File: src/rtl/bsg_1_to_n_tagged_fifo_counted.sv
// One tagged input stream demultiplexed into num_out_p per-channel FIFOs with
// occupancy counts, almost-full flags, per-channel flush and optional
// unbuffered pass-through channels.
module bsg_1_to_n_tagged_fifo_counted #(
  parameter int                   width_p              = 8,
  parameter int                   num_out_p            = 1,
  parameter int                   els_p                = 2,
  parameter int                   almost_full_thresh_p = els_p - 1,
  parameter logic [num_out_p-1:0] unbuffered_mask_p    = '0,
  parameter int                   tag_width_lp         = (num_out_p > 1) ? $clog2(num_out_p) : 1,
  parameter int                   ptr_width_lp         = (els_p > 1) ? $clog2(els_p) : 1,
  parameter int                   count_width_lp       = $clog2(els_p + 1)
) (
  input  logic                                      clk_i,
  input  logic                                      reset_i,
  input  logic                                      v_i,
  input  logic [tag_width_lp-1:0]                   tag_i,
  input  logic [width_p-1:0]                        data_i,
  output logic                                      yumi_o,
  input  logic [num_out_p-1:0]                      flush_i,
  output logic [num_out_p-1:0]                      v_o,
  output logic [num_out_p-1:0][width_p-1:0]         data_o,
  input  logic [num_out_p-1:0]                      yumi_i,
  output logic [num_out_p-1:0][count_width_lp-1:0]  count_o,
  output logic [num_out_p-1:0]                      almost_full_o
);

  logic [num_out_p-1:0] sel;
  logic [num_out_p-1:0] ready;

  // One-hot channel select; an out-of-range tag matches no channel.
  always_comb begin
    sel = '0;
    for (int unsigned i = 0; i < num_out_p; i++) begin
      sel[i] = v_i & (tag_i == tag_width_lp'(i));
    end
  end

  assign yumi_o = ~reset_i & |(sel & ready);

  for (genvar g = 0; g < num_out_p; g++) begin : ch
    if (unbuffered_mask_p[g]) begin : passthru
      assign ready[g]         = 1'b1;
      assign v_o[g]           = sel[g];
      assign data_o[g]        = data_i;
      assign count_o[g]       = '0;
      assign almost_full_o[g] = 1'b0;
    end else begin : buffered
      logic [width_p-1:0]        mem [els_p];
      logic [ptr_width_lp-1:0]   rptr;
      logic [ptr_width_lp-1:0]   wptr;
      logic [count_width_lp-1:0] count;
      logic                      full;
      logic                      empty;
      logic                      enq;
      logic                      deq;

      // Modulo-els_p increment so non-power-of-two depths never address past the array.
      function automatic logic [ptr_width_lp-1:0] ptr_inc(input logic [ptr_width_lp-1:0] p);
        return (p == ptr_width_lp'(els_p - 1)) ? '0 : p + ptr_width_lp'(1);
      endfunction

      assign full     = (count == count_width_lp'(els_p));
      assign empty    = (count == '0);
      assign ready[g] = ~full & ~flush_i[g];
      assign enq      = sel[g] & ready[g] & ~reset_i;
      assign deq      = yumi_i[g];

      // Pointer and occupancy update; reset and flush take priority over traffic.
      always_ff @(posedge clk_i) begin
        if (reset_i | flush_i[g]) begin
          rptr  <= '0;
          wptr  <= '0;
          count <= '0;
        end else begin
          if (enq) wptr <= ptr_inc(wptr);
          if (deq) rptr <= ptr_inc(rptr);
          if (enq & ~deq)      count <= count + count_width_lp'(1);
          else if (~enq & deq) count <= count - count_width_lp'(1);
        end
      end

      // Storage write; contents need no reset since count gates visibility.
      always_ff @(posedge clk_i) begin
        if (enq) mem[wptr] <= data_i;
      end

      assign v_o[g]           = ~empty;
      assign data_o[g]        = mem[rptr];
      assign count_o[g]       = count;
      assign almost_full_o[g] = (count >= count_width_lp'(almost_full_thresh_p));

      a_no_yumi_when_empty: assert property (@(posedge clk_i) disable iff (reset_i)
                                             yumi_i[g] |-> v_o[g]);
    end
  end

endmodule

File: config.mk
export PLATFORM = asap7
export DESIGN_NAME = bsg_1_to_n_tagged_fifo_counted
export DESIGN_NICKNAME = d
export VERILOG_FILES = /design/src/rtl/bsg_1_to_n_tagged_fifo_counted.sv
export SDC_FILE = /design/constraint.sdc
export NUM_CORES = 1
export LEC_CHECK = 0
export BUFFER_PORTS_ARGS = -buffer_cell BUFx2_ASAP7_75t_R
export CAP_MARGIN = 20
export CELL_PAD_IN_SITES_DETAIL_PLACEMENT = 1
export CELL_PAD_IN_SITES_GLOBAL_PLACEMENT = 1
export CORE_ASPECT_RATIO = 1.25
export CORE_MARGIN = 1.5
export CORE_UTILIZATION = 41
export CORNER = BC
export DETAILED_ROUTE_END_ITERATION = 16
export GPL_TIMING_DRIVEN = 0
export PLACE_DENSITY = 0.79
export REMOVE_ABC_BUFFERS = 1
export SYNTH_ARGS = -nofsm -noshare
export SYNTH_HDL_FRONTEND = slang
export SYNTH_SLANG_ARGS = --single-unit
File: constraint.sdc
# times in ps, capacitances in fF
create_clock -name clk_i -period 190 [get_ports clk_i]
set_input_delay 19 -clock clk_i [delete_from_list [all_inputs] [get_ports clk_i]]
set_output_delay 19 -clock clk_i [all_outputs]
set_load 2 [all_outputs]
==> impl_metrics.ini, run 1 <==
[run_status]
outcome = complete, no violations

[floorplanning]
die_x_um = 8.49
dieArea_sq_um = 83.7
core_sq_um = 35.3
num_rows = 24
start_util = 0.436
io_pins = 27
die_y_um = 9.86

[critical_path]
cp-end-kind = flop
r2r-end = ch[0].buffered.wptr
r2r_start = ch[0].buffered.wptr
crit_required_ps = 218
worstSetupStartpointType = flop
critical_path.startpoint = ch[0].buffered.wptr
crit_type = flop to flop
r2r_slack_ps = 12
worst-path-max-fanout = 10
crit_arrival_ps = 206
crit_path_end = ch[0].buffered.wptr
rr_worst_depth = 3

[logic_synthesis]
yosysSeqAreaShare = 0.397
synthCells = 121
synth_seq_cells = 21
yosysWarnings = 1
synth_cell_type_count = 24
syn_area_per_cell_sq_um = 0.127
synth_ff_type = DFFHQNx1
netlist_area_sq_um = 15.4
async_flop_share = 0

[detailed_routing]
routedWlPerCell_um = 1.66
viasPerCell = 5.69
drt_iter0_drc = 36
vias = 1110
antenna_left = 0
dr.pass1.iters = 2
drc = 0
totalWireLength_um = 324

[power]
powerDensity_nw_per_um2 = 21600
ir_worst_vdd_mv = 8.24
power.total_mw = 0.401
p_leak_nw = 10.9

[cells_and_area]
nFillCells = 265
fin_util = 0.526
design_area_sq_um = 18.6
nets = 162
final_common_cell = BUFx2
final_cell_mix = BUFx2 (30), INVx1 (21), DFFHQNx1 (18), AND4x1 (16), AO21x2 (16)
drive_above_1_share = 0.510
syn_to_final_growth_pct = 20.4
num_antenna_cells = 0

[global_routing]
grt_pass1_wl_um = 540
grt_usage = 0.0502
grt_overflow = 0
grt_max_degree = 28
grt_pass1_vias = 1168

[placement]
place_hpwl_um = 228
dpl_cell_area_sq_um = 17.9
place_congestion = 0.499
io_buffers = 26

[clock_network]
cts-buffers-inserted = 3
htree_levels = 1
path_clk_slew_ps = 26
cts_tree = done
cts-root-buf = BUFx2
cts.path.max_buffers = 2
cts.sinks = 21
cts_hold_buf = 0
clkLatencyLatePin_ps = 34

[sta]
report.final.hold_viol_count = 0
fin_crit_sh = 0.935
fmax_ghz = 5.63
drv_slew = 0
slew_headroom = 0.545
grt_setup_unrepaired = false
worst_pin_slew_ps = 146
finClkSkew_ps = 2.28
min_period_ps = 178
finalSetupViolCount = 0

[run]
drv_cap = 0

[worst_hold_path]
holdCritPathClass = input pin to flop
[per-layer routing]
layer	global-route usage	wire [um]	up-vias
M7	0	0	-
M6	0	0	0
M5	0.0213	13	0
M4	0.0172	22	13
M3	0.102	167	37
M2	0.102	121	600
M1	-	-	460
[worst min path at each step]
stage              start                        to  slack, ps  cells after the start
3_5_place_dp   data_i[6]  ch[0].buffered.mem[1][6]         46                      3
6_report       data_i[7]  ch[0].buffered.mem[1][7]          6                      3
4_1_cts        data_i[6]  ch[0].buffered.mem[1][6]          6                      3
5_1_grt        data_i[7]  ch[0].buffered.mem[1][7]          5                      3
2_1_floorplan  data_i[0]  ch[0].buffered.mem[0][0]         32                      2
3_3_place_gp   data_i[7]  ch[0].buffered.mem[0][7]         46                      3
[cell type report]
type,instances,area [sq um],share of cell area
well taps,48,1.40,0.0754
repair buffers,29,2.16,0.116
inverters,22,1.01,0.0542
multi-input cells,71,7.55,0.407
clock buffers,4,0.292,0.0157
flip-flops and latches,21,6.17,0.332
[per-stage QoR]
| step | hold slack [ps] | worst slack, ps | setup TNS [ps] | cells |
|---|---|---|---|---|
| after floorplan | 32.4 | 11.6 | 0 | 113 |
| after global placement | 45.8 | -3.62 | -26.9 | 187 |
| after detailed placement | 46.2 | -3.50 | -21.3 | 187 |
| after CTS | 6.25 | 10.9 | 0 | 195 |
| after global routing | 5.09 | 2.58 | 0 | 195 |
| final | 6.47 | 12.3 | 0 | 195 |
[logic make-up after synthesis]
| group | Yosys count | share of synthesized area |
|---|---|---|
| buffers and inverters | 30 | 0.121 |
| xor gates and xnor gates | 2 | 0.0208 |
| DFF | 21 | 0.397 |
| AOI/OAI and AO/OA | 32 | 0.222 |
| and+or+nand+nor | 36 | 0.239 |
[critical path, cell delays in order, from the launching register on]
cell and delay, ps:
DFFHQNx1 65, INVx1 44, NAND3x2 33, AND3x2 27
[report_power, final]
part	total [mW]	switching, mW	internal (mW)
registers	0.209	0.0150	0.194
clock network	0.0792	0.0510	0.0283
logic	0.113	0.0479	0.0648
[state kept, by name, summed over array words and instances, names as in the netlist, named ones only]
signal and flops:
ch.buffered.rptr 1, count_o 2, ch.buffered.mem 16, ch.buffered.wptr 1
[cells in the mapped netlist, types with 2 or more instances]
master / n / area [sq um]
DFFHQNx1: 21 / 6.12
INVx1: 21 / 0.919
AND4x1: 16 / 1.63
AO21x2: 16 / 1.63
OA21x2: 11 / 1.12
NAND2x1: 9 / 0.787
AND2x2: 3 / 0.262
BUFx2: 3 / 0.219
BUFx6f: 3 / 0.437
AND3x1: 2 / 0.175
NOR2x1: 2 / 0.175
OA211x2: 2 / 0.233
[repair_timing]
item / 4_1_cts / 5_1_grt
setup buffers: 3 / 0
setup endpoints to repair: 8 / 0
gates resized for setup: 3 / 0
(Power assumes the default switching activity.)
==> inputs of run 2 (changes only) <==
--- a/config.mk
+++ b/config.mk
@@ -15,7 +15,7 @@
 export CORNER = BC
 export DETAILED_ROUTE_END_ITERATION = 16
 export GPL_TIMING_DRIVEN = 0
-export PLACE_DENSITY = 0.79
+export PLACE_DENSITY = 0.77
 export REMOVE_ABC_BUFFERS = 1
 export SYNTH_ARGS = -nofsm -noshare
 export SYNTH_HDL_FRONTEND = slang
==> run 2 against run 1 <==
Compared with the run above: core utilization hardly changed; hold slack worse by 0.26 ps; critical endpoint is now yumi_o; worst setup slack worse by 7.0 ps; power hardly changed; clock power is 0.6% higher; cell area hardly changed; combinational power hardly changed; clock-buffer cell count stayed put.
==> impl_metrics.ini, run 2 (synthesized netlist as in run 1, its figures left out) <==
[critical_path]
worstSetupStartpointType = flop
worst-path-max-fanout = 10
r2r_start = count_o[1]
crit_required_ps = 171
cp-end-kind = output port
crit_type = flop to output port
rr_worst_depth = 4
r2r_slack_ps = 9
r2r-end = ch[0].buffered.mem[0][7]
crit_arrival_ps = 166

[sta]
fmax_ghz = 5.41
grt_setup_unrepaired = false
fin_ws_ps = 5.31
report.final.hold_viol_count = 0
hold_ws_ps = 6.20
drv_slew = 0
tns_ps = 0
fin_crit_sh = 0.972
finalSetupViolCount = 0
min_period_ps = 185
slew_headroom = 0.537
worst_pin_slew_ps = 148
finClkSkew_ps = 2.62

[clock_network]
cts_hold_buf = 0
htree_levels = 1
clkLatencyLatePin_ps = 35
cts-buffers-inserted = 3
cts.sinks = 21
path_clk_slew_ps = 26
cts-root-buf = BUFx2
cts.path.max_buffers = 2
cts_tree = done

[detailed_routing]
m3_length_um = 163
antenna_left = 0
drc = 0
m4_wirelength_um = 32
drt_iter0_drc = 32
totalWireLength_um = 322
wl_m2_um = 114
routedWlPerCell_um = 1.65
viasPerCell = 5.91
dr.pass1.iters = 2
vias = 1153

[cells_and_area]
fin_util = 0.526
nets = 162
final_common_cell = BUFx2
syn_to_final_growth_pct = 20.5
num_antenna_cells = 0
drive_above_1_share = 0.510
top_register = ch.buffered.mem
final_cell_mix = BUFx2 (29), INVx1 (21), DFFHQNx1 (18), AND4x1 (16), AO21x2 (16)
largest_reg_flops = 16
design_area_sq_um = 18.6

[floorplanning]
die_y_um = 9.86
dieArea_sq_um = 83.7
io_pins = 27
start_util = 0.436
core_sq_um = 35.3
num_rows = 24
die_x_um = 8.49

[worst_hold_path]
holdCritPathClass = input pin to flop
holdCritStartpoint = data_i[7]
min_path_cells = 3
whs_endpoint = ch[0].buffered.mem[1][7]

[power]
switchingPower_mw = 0.114
seqPwrFrac = 0.521
p_leak_nw = 10.9
ir_worst_vdd_mv = 6.94
powerDensity_nw_per_um2 = 21600
combPwrFrac = 0.281
cellInternalPower_mw = 0.288
swShare = 0.284
p_clk_frac = 0.199

[placement]
place_ws_ps = -6.73
place_congestion = 0.485
dpl_cell_area_sq_um = 17.9
place_hpwl_um = 223
io_buffers = 26

[global_routing]
grt_overflow = 0
grt_pass1_vias = 1089
grt_usage = 0.0482
grt_pass1_wl_um = 511
grt_max_degree = 28

[run_status]
outcome = complete, no violations

[run]
drv_cap = 0
run 2: changes by cell type in the layout (fill, tap and decap cells not counted):
cell / change
BUFx2: -1
BUFx3: +1
run 2: how the worst max path moves through the flow:
| stage | endpoint | slack (ps) | startpoint | cells after the start |
|---|---|---|---|---|
| finish | yumi_o | 5 | count_o[1] | 3 |
| CTS | yumi_o | 0.9 | count_o[1] | 3 |
| floorplan | ch[0].buffered.mem[0][0] | 12 | count_o[0] | 4 |
| global placement | ch[0].buffered.mem[0][0] | -5 | count_o[0] | 4 |
| detailed placement | ch[0].buffered.mem[0][3] | -7 | count_o[0] | 4 |
| global route | yumi_o | 0.4 | count_o[1] | 3 |
run 2: metrics by stage:
step           total power, mW  std cells
3_5_place_dp             0.326        187
5_1_grt                  0.414        195
3_3_place_gp             0.324        187
4_1_cts                  0.403        193
6_report                 0.402        195
2_1_floorplan            0.293        113
run 2: layer usage:
metal  vias to the layer above  part of all wire  global-route usage
M2                         616              0.35              0.0971
M1                         460                 -                   -
M4                          15             0.099              0.0258
M6                           0                 0                   0
M5                           0             0.037              0.0170
M3                          62              0.51              0.0951
M7                           -                 0                   0
run 2: worst max-delay path, cell delays in order (launching register included):
cell and delay (ps):
DFFHQNx2 56, OA211x2 39, AND2x2 20, BUFx3 14
run 2: what timing repair did:
| action | CTS | global route |
|---|---|---|
| resized for setup | 4 | 0 |
| setup buffers | 1 | 2 |
| endpoints found under the setup margin | 12 | 1 |
| pin swaps | 1 | 1 |
| gates cloned | 1 | 0 |
run 2: power by group through the flow:
stage	clock [mW]	sequential (mW)	combinational, mW
detailed placement	0	0.216	0.110
global route	0.0852	0.211	0.118
global placement	0	0.216	0.109
floorplan	0	0.214	0.0786
finish	0.0797	0.209	0.113
CTS	0.0810	0.209	0.113
run 2: cell type report:
class,instances,area [sq um]
Inverter,22,1.01
Fill cell,269,16.8
Multi-Input combinational cell,71,7.55
Sequential cell,21,6.17
Timing Repair Buffer,29,2.17
Tap cell,48,1.40
Clock buffer,4,0.292
